File: src/rtl/sha_rom_pkg.sv
// Shared constants, encodings and fetch FSM states for the SHA-256 constant EEPROMs.
package sha_rom_pkg;

    localparam int unsigned H_BASE     = 0;
    localparam int unsigned K_BASE     = 8;
    localparam int unsigned H_COUNT    = 8;
    localparam int unsigned K_COUNT    = 64;
    localparam int unsigned ROM_ADDR_W = 13;
    localparam int unsigned ACC_CNT_W  = 4;

    localparam logic KIND_H = 1'b0;
    localparam logic KIND_K = 1'b1;

    typedef enum logic [1:0] {
        IDLE   = 2'd0,
        SETUP  = 2'd1,
        ACCESS = 2'd2,
        RESP   = 2'd3
    } fetch_state_t;

    // Word offset of a constant inside the EEPROM image (H block first, then K).
    function automatic int unsigned rom_offset(input logic kind, input logic [5:0] index);
        int unsigned base;
        base = (kind == KIND_K) ? K_BASE : H_BASE;
        return base + 32'(index);
    endfunction

endpackage

File: src/rtl/sha_const_fetch.sv
// Reads one SHA-256 H/K constant from four byte-lane EEPROMs per request.
module sha_const_fetch #(
    parameter int unsigned ACCESS_CYCLES = 3,
    parameter int unsigned ROM_ADDR_W    = 13
) (
    input  logic                  clk,
    input  logic                  rst_n,
    input  logic                  req_valid,
    output logic                  req_ready,
    input  logic                  req_kind,
    input  logic [5:0]            req_index,
    output logic                  rsp_valid,
    input  logic                  rsp_ready,
    output logic [31:0]           rsp_data,
    output logic                  rsp_err,
    output logic [ROM_ADDR_W-1:0] rom_a,
    output logic                  rom_ce_n,
    output logic                  rom_oe_n,
    output logic                  rom_we_n,
    input  logic [31:0]           rom_d
);
    import sha_rom_pkg::*;

    fetch_state_t         state;
    logic [ACC_CNT_W-1:0] cnt;

    // Read-only use of the EEPROMs: the write strobe is never asserted.
    assign rom_we_n = 1'b1;

    // Fetch sequencer: address setup, timed access with chip/output enable, then hold the response.
    always_ff @(posedge clk) begin
        if (!rst_n) begin
            state     <= IDLE;
            cnt       <= '0;
            req_ready <= 1'b1;
            rsp_valid <= 1'b0;
            rsp_data  <= '0;
            rsp_err   <= 1'b0;
            rom_a     <= '0;
            rom_ce_n  <= 1'b1;
            rom_oe_n  <= 1'b1;
        end else begin
            case (state)
                IDLE: begin
                    if (req_valid) begin
                        req_ready <= 1'b0;
                        if (req_kind == KIND_H && 32'(req_index) >= H_COUNT) begin
                            // Out-of-range H index: answer immediately, leave the bus untouched.
                            rsp_valid <= 1'b1;
                            rsp_err   <= 1'b1;
                            rsp_data  <= '0;
                            state     <= RESP;
                        end else begin
                            rom_a <= ROM_ADDR_W'(rom_offset(req_kind, req_index));
                            state <= SETUP;
                        end
                    end
                end
                SETUP: begin
                    rom_ce_n <= 1'b0;
                    rom_oe_n <= 1'b0;
                    cnt      <= ACC_CNT_W'(ACCESS_CYCLES - 1);
                    state    <= ACCESS;
                end
                ACCESS: begin
                    if (cnt == '0) begin
                        rsp_data  <= rom_d;
                        rsp_err   <= 1'b0;
                        rsp_valid <= 1'b1;
                        rom_ce_n  <= 1'b1;
                        rom_oe_n  <= 1'b1;
                        state     <= RESP;
                    end else begin
                        cnt <= cnt - ACC_CNT_W'(1);
                    end
                end
                RESP: begin
                    if (rsp_ready) begin
                        rsp_valid <= 1'b0;
                        req_ready <= 1'b1;
                        state     <= IDLE;
                    end
                end
                default: begin
                    state <= IDLE;
                end
            endcase
        end
    end

endmodule

File: config.mk
export PLATFORM = ihp-sg13g2
export DESIGN_NAME = sha_const_fetch
export DESIGN_NICKNAME = d
export VERILOG_FILES = /design/src/rtl/sha_rom_pkg.sv /design/src/rtl/sha_const_fetch.sv
export SDC_FILE = /design/constraint.sdc
export NUM_CORES = 1
export LEC_CHECK = 0
export ABC_CLOCK_PERIOD_IN_PS = 1090
export BUFFER_PORTS_ARGS = -buffer_cell sg13g2_buf_2
export CAP_MARGIN = 20
export CELL_PAD_IN_SITES_DETAIL_PLACEMENT = 0
export CELL_PAD_IN_SITES_GLOBAL_PLACEMENT = 1
export CORE_MARGIN = 20
export CORE_UTILIZATION = 37
export CTS_BUF_LIST = sg13g2_buf_8
export DETAILED_ROUTE_END_ITERATION = 6
export HOLD_SLACK_MARGIN = 0.06
export PLACE_DENSITY = 0.82
export RECOVER_POWER = 50
export SYNTH_ARGS = -nofsm -noshare
export SYNTH_HDL_FRONTEND = slang
export SYNTH_SLANG_ARGS = --single-unit
File: constraint.sdc
create_clock -name clk -period 1.09 [get_ports clk]
set_input_delay 0.2725 -clock clk [delete_from_list [all_inputs] [get_ports clk]]
set_output_delay 0.2725 -clock clk [all_outputs]
set_load 0.01 [all_outputs]
==> impl_metrics.json <==
{
  "path_class": "flop to flop",
  "nets": 468,
  "max_stage_delay_ns": 0.20,
  "cpLargestDelayFamily": "buffers and inverters",
  "start_util": 0.393,
  "fp-row-count": 28,
  "pre_cts_ws_ns": -0.0986,
  "cp_data_arrival_time_ns": 1.13,
  "finalSetupViolCount": 0,
  "cp_max_fo": 7,
  "fmax_mhz": 929,
  "final_util": 0.523,
  "cts_htree_levels": 3,
  "port_buffers": 86,
  "route.detailed.drc": 0,
  "cp.required_ns": 1.15,
  "vias_per_cell": 4.64,
  "drv_cap": 0,
  "worst_slew_margin_rel": 0.935,
  "min_period_over_period": 0.987,
  "path_cells": "nand2b_2 > nand2b_1 > o21ai_1 > buf_4 > buf_8 > mux2_1",
  "coreArea_um2": 11800,
  "grt_pass1_vias": 2231,
  "slew_viol_final": 0,
  "power_mw": 4.35,
  "path_buf_inv": 2,
  "worst_setup_path_end_kind": "flop",
  "syn_inst": 250,
  "cts_tree": "built",
  "grt_antenna_before_repair": 0,
  "status": "finished, final reports clean",
  "vias": 1995,
  "dr.pass1.iters": 4,
  "final_common_cell": "buf_2",
  "areaGrowthSynthToFinish_pct": 33.3,
  "finalHoldViolCount": 0,
  "totalWireLength_um": 9310,
  "fin_ws_ns": 0.0137,
  "drt_iter0_markers": 41,
  "avgSynthCellArea_um2": 18.6,
  "cp-start-kind": "flop",
  "synth.distinct_cells": 32,
  "gp_congestion": 0.561,
  "antenna_cells": 0,
  "path_clk_slew_ns": 0.03,
  "powerDensity_nw_per_um2": 702,
  "final.setup.tns_ns": 0,
  "grt_overflow": 0,
  "cts_root_buffer": "buf_8",
  "synthTopCellsByArea": "dfrbpq_1 (52%), and2_1 (13%), mux2_1 (12%), a21oi_1 (3.3%), buf_16 (2.9%)",
  "cts_sinks": 49,
  "p_leak_nw": 378,
  "nWellTaps": 0,
  "grt_max_degree": 9,
  "metal4WireLength_um": 21,
  "route.metal3.wl_um": 4320,
  "yosys.area.top_type": "dfrbpq_1",
  "io_pins": 94,
  "vdd_ir_drop_max_v": 0.00657,
  "synth_seq_cells": 49,
  "crit_slowest_cell": "dfrbpq_2",
  "ant_nets": 0,
  "final.min_clock_period_ns": 1.08,
  "final_cell_mix": "buf_2 (66), and2_1 (65), buf_1 (60)",
  "track_usage": 0.0555,
  "synth_top_area_share": 0.517,
  "cts_buffers": 9,
  "clk_path_buf_depth": 2,
  "hold_path_class": "input pin to flop",
  "worst_slew_pin_slew_ns": 0.162,
  "ctsHoldBuffers": 0,
  "place_hpwl_um": 7630,
  "ff2ff_setup_slack_ns": 0.01,
  "drive_gt1_frac": 0.212,
  "dieHeight_um": 152,
  "die-area_um2": 23100,
  "drv_fanout": 0,
  "grt_pass1_wl_um": 14300,
  "fin_skew_ns": 0.00194,
  "yosysWarnings": 1,
  "rsz0062_at_grt": "true",
  "routedWlPerCell_um": 21.7,
  "wl_metal2_um": 4970,
  "clock_latency_ns": 0.17,
  "yosysSeqAreaShare": 0.517,
  "die_w_um": 152,
  "synthesis.area_um2": 4650
}
-- path summary, 6_finish.rpt --
path	cells after the start	to	start
min	3	rom_a[1]	req_index[1]
max reg2reg	6	rsp_data[13]	state[1]
max	6	rsp_data[13]	state[1]
min reg2reg	2	rsp_err	rsp_err
-- area by class of cell --
type	instances	area [um^2]
Clock buffer	9	212
Clock inverter	7	38.1
Fill cell	725	5640
Inverter	2	10.9
Multi-Input combinational cell	172	1900
Sequential cell	49	2400
Tie cell	56	406
Timing Repair Buffer	135	1230
-- sequential cells by signal, indices dropped and copies added (netlist names) --
| name | count |
|---|---|
| rsp_err | 1 |
| req_ready | 1 |
| cnt | 4 |
| rom_oe_n | 1 |
| state | 2 |
| rsp_data | 32 |
| rsp_valid | 1 |
| rom_a | 7 |
-- worst min-delay path: stages --
cell and delay [ns]:
buf_2 0.06, nand3_1 0.03, a21oi_1 0.05
-- metrics by stage --
| stage | instances | hold slack (ns) | cell area, um^2 |
|---|---|---|---|
| 6_report | 430 | 0.272 | 6200 |
| 5_1_grt | 430 | 0.264 | 6200 |
| 4_1_cts | 428 | 0.262 | 6190 |
| 3_5_place_dp | 410 | 0.280 | 5930 |
| 3_3_place_gp | 410 | 0.277 | 5930 |
| 2_1_floorplan | 304 | 0.272 | 5040 |
-- where the power goes --
part	switching [mW]	internal, mW
clock	0.459	0.627
sequential	0.0353	2.56
combinational	0.296	0.378
total	0.791	3.56
-- logic make-up (layout without fill, tap and decap cells) --
logic type      Yosys count  after routing  synth area share
simple gates            110            110             0.220
buf+inv                  27            153            0.0730
compound gates           28             28            0.0562
mux                      32             32             0.125
flops                    49             49             0.517
xor+xnor                  2              2           0.00625
other cells               2             56           0.00312
-- what timing repair did --
item	in CTS	in global routing
resized for setup	1	5
setup buffers	2	2
pin swaps	1	1
setup endpoints to repair	27	31
-- synthesized netlist by cell type --
cell      instances
or2_1             1
buf_1            18
nand2_2           1
nor2_2            1
a221oi_1          1
nor3_1            5
dfrbpq_1         49
or3_1             1
nand2b_1          7
nand4_1           1
xnor2_1           2
tielo             1
mux2_1           32
nor4_1            2
buf_16            3
nor4_2            1
nor2b_1           3
buf_4             2
a22oi_1           1
nand2_1           5
a21oi_1          17
nor2_1            5
buf_2             1
nand3_1           9
nor3_2            1
o21ai_1           9
nand3b_1          1
inv_1             2
buf_8             1
tiehi             1
and2_1           65
nand2b_2          1
-- layer usage --
metal	GRT usage	up-vias	share of wire
Metal2	0.136	826	0.53
Metal4	0	0	0.0023
Metal3	0.0906	9	0.46
Metal1	-	1160	-
Metal5	0	-	0
Note: power is estimated with default switching activity, not from simulation.
